--- src/rtl/dm_arbiter.sv ---
// Two-port arbiter for the single-port data memory: CPU MEM stage (A) versus loader/DMA (B).
// A has priority; B gets a starvation guard and a bounded lock mode for bursts.
module dm_arbiter #(
  parameter int ADDR_W     = 8,
  parameter int DATA_W     = 32,
  parameter int STARVE_MAX = 4,
  parameter int LOCK_MAX   = 8
) (
  input  logic              clk,
  input  logic              reset,
  input  logic              a_req,
  input  logic              a_we,
  input  logic [31:0]       a_addr,
  input  logic [DATA_W-1:0] a_wdata,
  output logic              a_gnt,
  output logic [DATA_W-1:0] a_rdata,
  output logic              a_rvalid,
  input  logic              b_req,
  input  logic              b_we,
  input  logic [31:0]       b_addr,
  input  logic [DATA_W-1:0] b_wdata,
  input  logic              b_lock,
  output logic              b_gnt,
  output logic [DATA_W-1:0] b_rdata,
  output logic              b_rvalid,
  output logic              dm_we,
  output logic [31:0]       dm_addr,
  output logic [DATA_W-1:0] dm_din,
  input  logic [DATA_W-1:0] dm_dout,
  output logic              addr_err,
  output logic              cpu_stall
);

  localparam int SW = $clog2(STARVE_MAX + 1);
  localparam int LW = $clog2(LOCK_MAX + 1);

  typedef enum logic [1:0] {
    OWN_NONE = 2'd0,
    OWN_A    = 2'd1,
    OWN_B    = 2'd2
  } owner_t;

  owner_t        owner_reg, owner_next;
  logic [SW-1:0] starve_cnt_reg, starve_cnt_next;
  logic [LW-1:0] lock_cnt_reg, lock_cnt_next;
  logic [DATA_W-1:0] a_rdata_reg, b_rdata_reg;
  logic          a_rvalid_reg, b_rvalid_reg, addr_err_reg;

  logic rule_lock, rule_starve;
  logic a_oor, b_oor;

  assign a_oor = |a_addr[31:ADDR_W];
  assign b_oor = |b_addr[31:ADDR_W];

  assign rule_lock   = (owner_reg == OWN_B) & b_lock & b_req & (lock_cnt_reg < LW'(LOCK_MAX));
  assign rule_starve = b_req & (starve_cnt_reg == SW'(STARVE_MAX));

  // Grants are gated by reset so nothing reaches the DM while reset is held low.
  assign b_gnt     = reset & (rule_lock | rule_starve | (b_req & ~a_req));
  assign a_gnt     = reset & a_req & ~rule_lock & ~rule_starve;
  assign cpu_stall = a_req & ~a_gnt;

  always_comb begin
    owner_next      = OWN_NONE;
    lock_cnt_next   = '0;
    starve_cnt_next = '0;
    if (b_gnt) begin
      owner_next    = OWN_B;
      lock_cnt_next = rule_lock ? lock_cnt_reg + 1'b1 : LW'(1);
    end else if (a_gnt) begin
      owner_next = OWN_A;
    end
    if (b_req && !b_gnt) begin
      starve_cnt_next = (starve_cnt_reg == SW'(STARVE_MAX)) ? starve_cnt_reg
                                                            : starve_cnt_reg + 1'b1;
    end
  end

  always_comb begin
    dm_we   = 1'b0;
    dm_addr = '0;
    dm_din  = '0;
    if (a_gnt) begin
      dm_we   = a_we & ~a_oor;
      dm_addr = {{(32-ADDR_W){1'b0}}, a_addr[ADDR_W-1:0]};
      dm_din  = a_wdata;
    end else if (b_gnt) begin
      dm_we   = b_we & ~b_oor;
      dm_addr = {{(32-ADDR_W){1'b0}}, b_addr[ADDR_W-1:0]};
      dm_din  = b_wdata;
    end
  end

  always_ff @(posedge clk or negedge reset) begin
    if (!reset) begin
      owner_reg      <= OWN_NONE;
      starve_cnt_reg <= '0;
      lock_cnt_reg   <= '0;
      a_rdata_reg    <= '0;
      b_rdata_reg    <= '0;
      a_rvalid_reg   <= 1'b0;
      b_rvalid_reg   <= 1'b0;
      addr_err_reg   <= 1'b0;
    end else begin
      owner_reg      <= owner_next;
      starve_cnt_reg <= starve_cnt_next;
      lock_cnt_reg   <= lock_cnt_next;
      a_rvalid_reg   <= a_gnt & ~a_we;
      b_rvalid_reg   <= b_gnt & ~b_we;
      addr_err_reg   <= (a_gnt & a_oor) | (b_gnt & b_oor);
      // Out-of-range reads return zero rather than whatever the truncated address hits.
      if (a_gnt && !a_we) a_rdata_reg <= a_oor ? '0 : dm_dout;
      if (b_gnt && !b_we) b_rdata_reg <= b_oor ? '0 : dm_dout;
    end
  end

  assign a_rdata  = a_rdata_reg;
  assign b_rdata  = b_rdata_reg;
  assign a_rvalid = a_rvalid_reg;
  assign b_rvalid = b_rvalid_reg;
  assign addr_err = addr_err_reg;

endmodule

--- config.mk ---
export PLATFORM = asap7
export DESIGN_NAME = dm_arbiter
export DESIGN_NICKNAME = d
export VERILOG_FILES = /design/src/rtl/dm_arbiter.sv
export SDC_FILE = /design/constraint.sdc
export NUM_CORES = 1
export LEC_CHECK = 0
export BUFFER_PORTS_ARGS = -buffer_cell BUFx4_ASAP7_75t_R
export CELL_PAD_IN_SITES_DETAIL_PLACEMENT = 0
export CELL_PAD_IN_SITES_GLOBAL_PLACEMENT = 1
export CORE_UTILIZATION = 37
export CORNER = WC
export DETAILED_ROUTE_END_ITERATION = 10
export PLACE_DENSITY = 0.9
export SLEW_MARGIN = 25
export SYNTH_ARGS = -nofsm -noshare
export SYNTH_HDL_FRONTEND = slang
export SYNTH_SLANG_ARGS = --single-unit
--- constraint.sdc ---
# times in ps, capacitances in fF
create_clock -name clk -period 730 [get_ports clk]
set_input_delay 146 -clock clk [delete_from_list [all_inputs] [get_ports clk]]
set_output_delay 146 -clock clk [all_outputs]
set_load 5 [all_outputs]
* Word level (Yosys, flattened, before mapping)
Index checks and enable logic that the tools add are counted.
** Word-level totals
- Output and inout port bits :: 135
- Input bits :: 167
- Word-level logic and storage cells :: 63
- Flip-flop bits (word level) :: 76
** Operators by class
- Reductions and logical operators :: 8
- Add/sub/neg operators :: 2
- Bitwise gates (word level) :: 27
- Eq/ne operators :: 3
- Magnitude comparators :: 1
- Muxes and demuxes :: 14
** Operators with widths (number)
- 32-bit 2-to-1 mux :: 4
- 24-bit OR reduction :: 2
- 1-bit AND :: 16
- 8-bit 2-to-1 mux :: 2
- 4-bit 2-to-1 mux :: 2
- 1-bit inverter :: 8
- 3-bit 2-to-1 mux :: 2
- 4-bit by 1-bit adder with 4-bit output, second input constant :: 1
- 4-bit < comparator, second input constant :: 1
- 3-bit by 1-bit adder with 3-bit output, second input constant :: 1
- 3-bit equality test, second input constant :: 1
- 1-bit logical AND :: 3
- 1-bit zero test :: 3
- 1-bit 2-to-1 mux :: 3
- 1-bit OR :: 3
- 2-bit equality test, second input constant :: 1
- 2-bit 2-to-1 mux :: 1
- 2-bit != test, second input constant :: 1

* Longest topological paths before layout
Gate-level depths: netlist of the first run.
- Depth after elaboration :: 10
- Depth in mapped cells :: 8
- Mapped depth without buffers :: 4

* Worst setup path after synthesis of the first run
Ideal clock, no wire load.
- Kind :: input port to output port
- Start point :: input port b_req
- End point :: output port dm_addr[0]
- Data required time :: 584.0 ps
- Setup slack :: 128.5 ps
- Arrival :: 455.5 ps
- Path buffers :: 4
- Cell stages on the path :: 8
- Path through :: BUFx6f > INVx2 > OR5x2 > NAND3x2 > BUFx12f > BUFx12f > AO32x1 > BUFx3
** On the way
- Cells in the longest elaborated chain, start to end :: 7
- Elaborated cells between the ends (all ways) :: 13
- Classes of those cells :: mux (2); bitwise (11)
** RTL lines
- start: declaration :: line 18 : input logic b_req,
- 1-bit AND (2 in a row) :: line 55 : assign rule_lock = (owner_reg == OWN_B) & b_lock & b_req & (lock_cnt_reg < LW'(LOCK_MAX));
- 1-bit OR (2 in a row) :: line 59 : assign b_gnt = reset & (rule_lock | rule_starve | (b_req & ~a_req));
- 1-bit AND :: line 59
- 8-bit 2-to-1 mux :: line 87 : end else if (b_gnt) begin
- 8-bit 2-to-1 mux * :: line 83 : if (a_gnt) begin
- end: declaration :: line 27 : output logic [31:0] dm_addr,
Mark *: on every way between the ends. The rest lies on a longest branch, timed or not.

* Worst setup path after layout of the first run
- Start point :: register starve_cnt_reg[0]
- End point :: output port dm_din[16]
** On the way
- Cells in the longest elaborated chain, start to end :: 7
- Elaborated cells between the ends (all ways) :: 9
- Classes of those cells :: eq/ne (1); mux (2); bitwise (6)
** RTL lines
- start: declaration :: line 44 : logic [SW-1:0] starve_cnt_reg, starve_cnt_next;
- start signal: assignment :: line 106 : starve_cnt_reg <= starve_cnt_next;
- 3-bit equality test * :: line 56 : assign rule_starve = b_req & (starve_cnt_reg == SW'(STARVE_MAX));
- 1-bit AND * :: line 56
- 1-bit OR (2 in a row) :: line 59
- 1-bit AND :: line 59
- 32-bit 2-to-1 mux :: line 87
- 32-bit 2-to-1 mux * :: line 83
- end: declaration :: line 28 : output logic [DATA_W-1:0] dm_din,
Marked as above.

==> results of run 1 <==
area by class of cell:
cell class,count,area share
flip-flops and latches,76,0.295
inverters,113,0.0509
clock inverters,5,0.00538
well taps,102,0.0305
repair buffers,293,0.304
multi-input cells,215,0.256
tie cells,100,0.0448
clock buffers,11,0.0133
stage by stage:
stage / hold slack, ps / std cells
2_1_floorplan: 79.6 / 649
3_3_place_gp: 81.8 / 899
3_5_place_dp: 82.7 / 899
4_1_cts: 81.7 / 915
5_1_grt: 83.1 / 915
6_report: 81.7 / 915
where the power goes:
group          internal, W  switching [W]
Sequential       0.0000540    0.000000796
Clock            0.0000291      0.0000372
Combinational    0.0000293      0.0000314
Total             0.000112      0.0000694
worst max-delay path by stage:
stage / cells past startpoint / to / slack (ps) / start
after floorplan: 8 / dm_addr[0] / 128 / b_req
after global placement: 7 / dm_din[16] / 76 / b_req
after detailed placement: 7 / dm_din[16] / 71 / b_req
after CTS: 6 / dm_din[7] / 39 / starve_cnt_reg[0]
after global routing: 6 / dm_din[13] / 18 / starve_cnt_reg[0]
final: 6 / dm_din[16] / 45 / starve_cnt_reg[0]
metal layers:
layer / global-route usage / vias to the layer above
M1: - / 2257
M2: 0.188 / 3230
M3: 0.188 / 557
M4: 0.0662 / 146
M5: 0.0454 / 0
M6: 0 / 0
M7: 0 / -
kinds of logic after synthesis:
family	after synthesis	share of synthesized area
other cells	2	0.00122
compound gates	113	0.202
xor+xnor	2	0.00448
flops	76	0.402
simple gates	100	0.143
buf+inv	258	0.247
critical path, stage by stage, from the launching register on:
cell	delay [ps]
DFFASRHQNx1	122
AND2x2	50
AO31x2	37
NOR2x1	50
BUFx2	79
AO32x1	56
BUFx4	45
synth_stat cells (all sizes together):
| master | instances |
|---|---|
| TIELO | 1 |
| OR3 | 4 |
| TIEHI | 1 |
| OA21 | 1 |
| OR5 | 7 |
| NAND2 | 3 |
| AND4 | 2 |
| DFFASRHQN | 76 |
| NOR3 | 3 |
| OR4 | 39 |
| NOR2 | 2 |
| AND2 | 2 |
| OAI22 | 32 |
| AO33 | 1 |
| BUF | 145 |
| OA211 | 1 |
| AND3 | 36 |
| XOR2 | 2 |
| AO21 | 1 |
| AO31 | 3 |
| AND5 | 1 |
| NAND3 | 1 |
| INV | 113 |
| OAI21 | 1 |
| AO32 | 73 |
==> flow_summary.yaml, run 1 <==
setup_path:
  crit_path_start_kind: "flop"
  worstPathRequired_ps: 584
  r2r_start: "starve_cnt_reg[1]"
  crit_path_end_kind: "output pin"
  reg2reg_to: "b_rdata[14]"
  critPathArrivalTime_ps: 539
  crit_type: "flop to output pin"
  r2r_cells: 6
  crit_fanout: 18
  regToRegSetupSlack_ps: 232
route:
  drt_iter0_drc: 233
  drc: 0
  drtAntennaViolNets: 0
  routedWlPerCell_um: 2.30
  totalWireLength_mm: 2.10
  viasPerCell: 6.77
  wl_m2_um: 655
  vias: 6190
  wl_m4_um: 341
  wl_m3_um: 954
  top_layer: "M5"
  first_pass_iters: 6
timing:
  finalCritPeriodShare: 0.938
  max_slew_margin: 0.328
  fmax_mhz: 1460
  hold_viol: 0
  period_minus_slack_ps: 685
  setup_viol: 0
  fin_setup_tns_ps: 0
  clock_skew_ps: 7.13
  setup_ws_ps: 45.3
  slew_violations: 0
  worstMarginPinSlew_ps: 215
  rsz0062_at_grt: "false"
worst_hold_path:
  worst_hold_path.num_cells: 1
  hold_start: "a_rdata[31]"
  hold_end: "a_rdata[31]"
  hold_class: "flop to flop"
status:
  status: "complete, no violations"
power:
  p_leak_nw: 1240
  power_w: 0.000183
  ir_drop_mv: 0.723
  power_density_mw_per_mm2: 1880
place:
  io_buffers: 277
  pre_cts_slack_ps: 71.2
  globalplace.congestion: 0.651
  hpwl_mm: 1.61
  placed_cell_area_sq_um: 95.8
synthesis:
  synth_cell_types: 31
  synth.avg_cell_area_sq_um: 0.130
  yosys-top-cells-area: "DFFASRHQNx1, AO32x1, BUFx2"
  synth_top_cell_area_share: 0.402
  yosysWarnings: 1
  synth.largest_area_cell: "DFFASRHQNx1"
  netlist_area_sq_um: 71.6
  seq_area_frac_synth: 0.402
  yosys_register_bits: 76
  postSynthCellCount: 551
clock_tree:
  cts_sinks: 76
  post_cts_resized: 0
  ctsHoldBuffers: 0
  cts_buffers: 9
  path_clk_slew_ps: 38
  htree_levels: 3
  cts.path.max_buffers: 2
  cts_tree: "done"
  postCtsSetupBuffers: 0
  insertion_delay_ps: 94
  cts_root_buf: "BUFx4"
cells_and_area:
  ff_latch_area_sq_um: 28.8
  fillers: 979
  multiInputGateArea_sq_um: 25.0
  drive_gt1_frac: 0.400
  stdcell_area_sq_um: 97.6
  layout_common_cells: "BUFx4, INVx1, DFFASRHQNx1, TIEHIx1, AO32x1"
  nets: 975
  area_growth_pct: 36.4
  final_common_cell: "BUFx4"
  fin_util: 0.511
  antenna_cells: 0
floorplan:
  core_area_sq_um: 191
  start_util: 0.375
  die_w_um: 15.9
  ios: 302
  rows: 51
  die_area_sq_um: 253
  die_y_um: 15.9
grt:
  grt-ovfl-total: 0
  grt_pass1_wl_mm: 3.10
  grt_pass1_vias: 5925
  grt_start_max_net_pins: 76
  gr-usage-all-layers: 0.0986
run:
  maxCapViolations: 0
(Power assumes the default switching activity.)
==> run 2: changes to the inputs <==
--- a/config.mk
+++ b/config.mk
@@ -5,7 +5,7 @@
 export SDC_FILE = /design/constraint.sdc
 export NUM_CORES = 1
 export LEC_CHECK = 0
-export BUFFER_PORTS_ARGS = -buffer_cell BUFx4_ASAP7_75t_R
+export BUFFER_PORTS_ARGS = -buffer_cell BUFx2_ASAP7_75t_R
 export CELL_PAD_IN_SITES_DETAIL_PLACEMENT = 0
 export CELL_PAD_IN_SITES_GLOBAL_PLACEMENT = 1
 export CORE_UTILIZATION = 37
==> flow_summary.yaml, run 2 (same netlist as run 1, synthesis figures left out) <==
status:
  status: "complete, no violations"
place:
  io_buffers: 277
  hpwl_mm: 1.54
  globalplace.congestion: 0.652
  pre_cts_slack_ps: 81.3
setup_path:
  crit_fanout: 45
  crit_type: "flop to output pin"
  crit_path_end_kind: "output pin"
  cpPeakStageDelay_ps: 118
  crit_path_start_kind: "flop"
  cp_num_buf_inv: 2
  worstPathRequired_ps: 584
  slowest_stage: "DFFASRHQNx1"
  path_cells: "AND2x2 > AO31x2 > NOR2x1 > BUFx3 > AO33x2 > BUFx2"
  critPathTopFamily: "buffers and inverters"
  critPathArrivalTime_ps: 516
power:
  p_leak_nw: 939
  power_density_mw_per_mm2: 1890
  ir_drop_mv: 0.569
cells_and_area:
  drive_gt1_frac: 0.399
  nets: 974
  final_common_cell: "BUFx2"
  area_growth_pct: 25.1
  layout_common_cells: "BUFx2, INVx1, DFFASRHQNx1, TIEHIx1, AO32x1"
  antenna_cells: 0
route:
  drtAntennaViolNets: 0
  first_pass_iters: 4
  drt_iter0_drc: 202
  viasPerCell: 6.80
  drc: 0
  vias: 6212
  totalWireLength_mm: 2.05
  routedWlPerCell_um: 2.24
grt:
  gr-usage-all-layers: 0.0970
  grt_pass1_vias: 6039
  grt-ovfl-total: 0
  grt_start_max_net_pins: 78
  grt_pass1_wl_mm: 3.07
clock_tree:
  path_clk_slew_ps: 37
  htree_levels: 3
  cts_tree: "done"
  cts.path.max_buffers: 2
  cts_buffers: 9
  post_cts_resized: 0
  postCtsSetupBuffers: 0
  insertion_delay_ps: 92
  cts_root_buf: "BUFx4"
  ctsHoldBuffers: 0
  cts_sinks: 76
timing:
  fin_setup_tns_ps: 0
  slew_violations: 0
  setup_ws_ps: 67.9
  hold_viol: 0
  finalCritPeriodShare: 0.907
  fmax_mhz: 1510
  period_minus_slack_ps: 662
  max_slew_margin: 0.335
  clock_skew_ps: 6.48
  rsz0062_at_grt: "false"
  worstMarginPinSlew_ps: 213
  setup_viol: 0
floorplan:
  die_area_sq_um: 253
  ios: 302
  start_util: 0.375
  rows: 51
  core_area_sq_um: 191
  die_y_um: 15.9
  die_w_um: 15.9
worst_hold_path:
  hold_class: "input port to async pin"
run:
  maxCapViolations: 0
-- run 2: changes by cell type in the layout (fill, tap and decap cells not counted), sizes merged --
cell | previous run | this run
INV | 118 | 116
BUF | 304 | 305
-- run 2: power by group --
group / internal (W) / total [W] / leakage, nW / switching, W
Combinational: 0.0000203 / 0.0000525 / 773 / 0.0000315
Sequential: 0.0000541 / 0.0000550 / 138 / 0.000000744
Clock: 0.0000281 / 0.0000621 / 27.2 / 0.0000339
-- run 2: metal layers --
layer,vias up,part of all wire,wire (um),GRT usage
M4,143,0.16,325,0.0600
M1,2255,-,-,-
M6,0,0,0,0
M3,546,0.46,951,0.191
M5,0,0.068,139,0.0423
M2,3268,0.31,634,0.185
M7,-,0,0,0
-- run 2: final cells by class --
class | count | area [sq um]
fillers | 1027 | 102
repair buffers | 292 | 21.8
clock inverters | 3 | 0.248
tie cells | 100 | 4.37
well taps | 102 | 2.97
inverters | 113 | 4.97
multi-input cells | 215 | 25.0
clock buffers | 13 | 1.41
flip-flops and latches | 76 | 28.8
-- run 2: path summary, 6_finish.rpt --
check / startpoint / to / slack, ps / cells past startpoint
setup reg to reg: starve_cnt_reg[1] / b_rdata[11] / 249 / 5
hold reg to reg: a_rdata[16] / a_rdata[16] / 82 / 1
setup / recovery: starve_cnt_reg[0] / dm_we / 68 / 6
min in group clk: a_rdata[16] / a_rdata[16] / 82 / 1
hold / removal: reset / b_rdata[26] / 48 / 1
max in group asynchronous: reset / addr_err / 374 / 4
-- run 2: through the flow --
step / util / std cells / cell area, sq um / total power [W] / hold slack (ps)
5_1_grt: 0.468 / 914 / 89.5 / 0.000176 / 37.6
4_1_cts: 0.467 / 913 / 89.2 / 0.000170 / 44.4
3_3_place_gp: 0.458 / 897 / 87.5 / 0.000108 / 82.1
3_5_place_dp: 0.458 / 897 / 87.5 / 0.000109 / 82.6
6_report: 0.468 / 914 / 89.5 / 0.000170 / 48.0
2_1_floorplan: - / 649 / 75.9 / 0.0000965 / 79.6
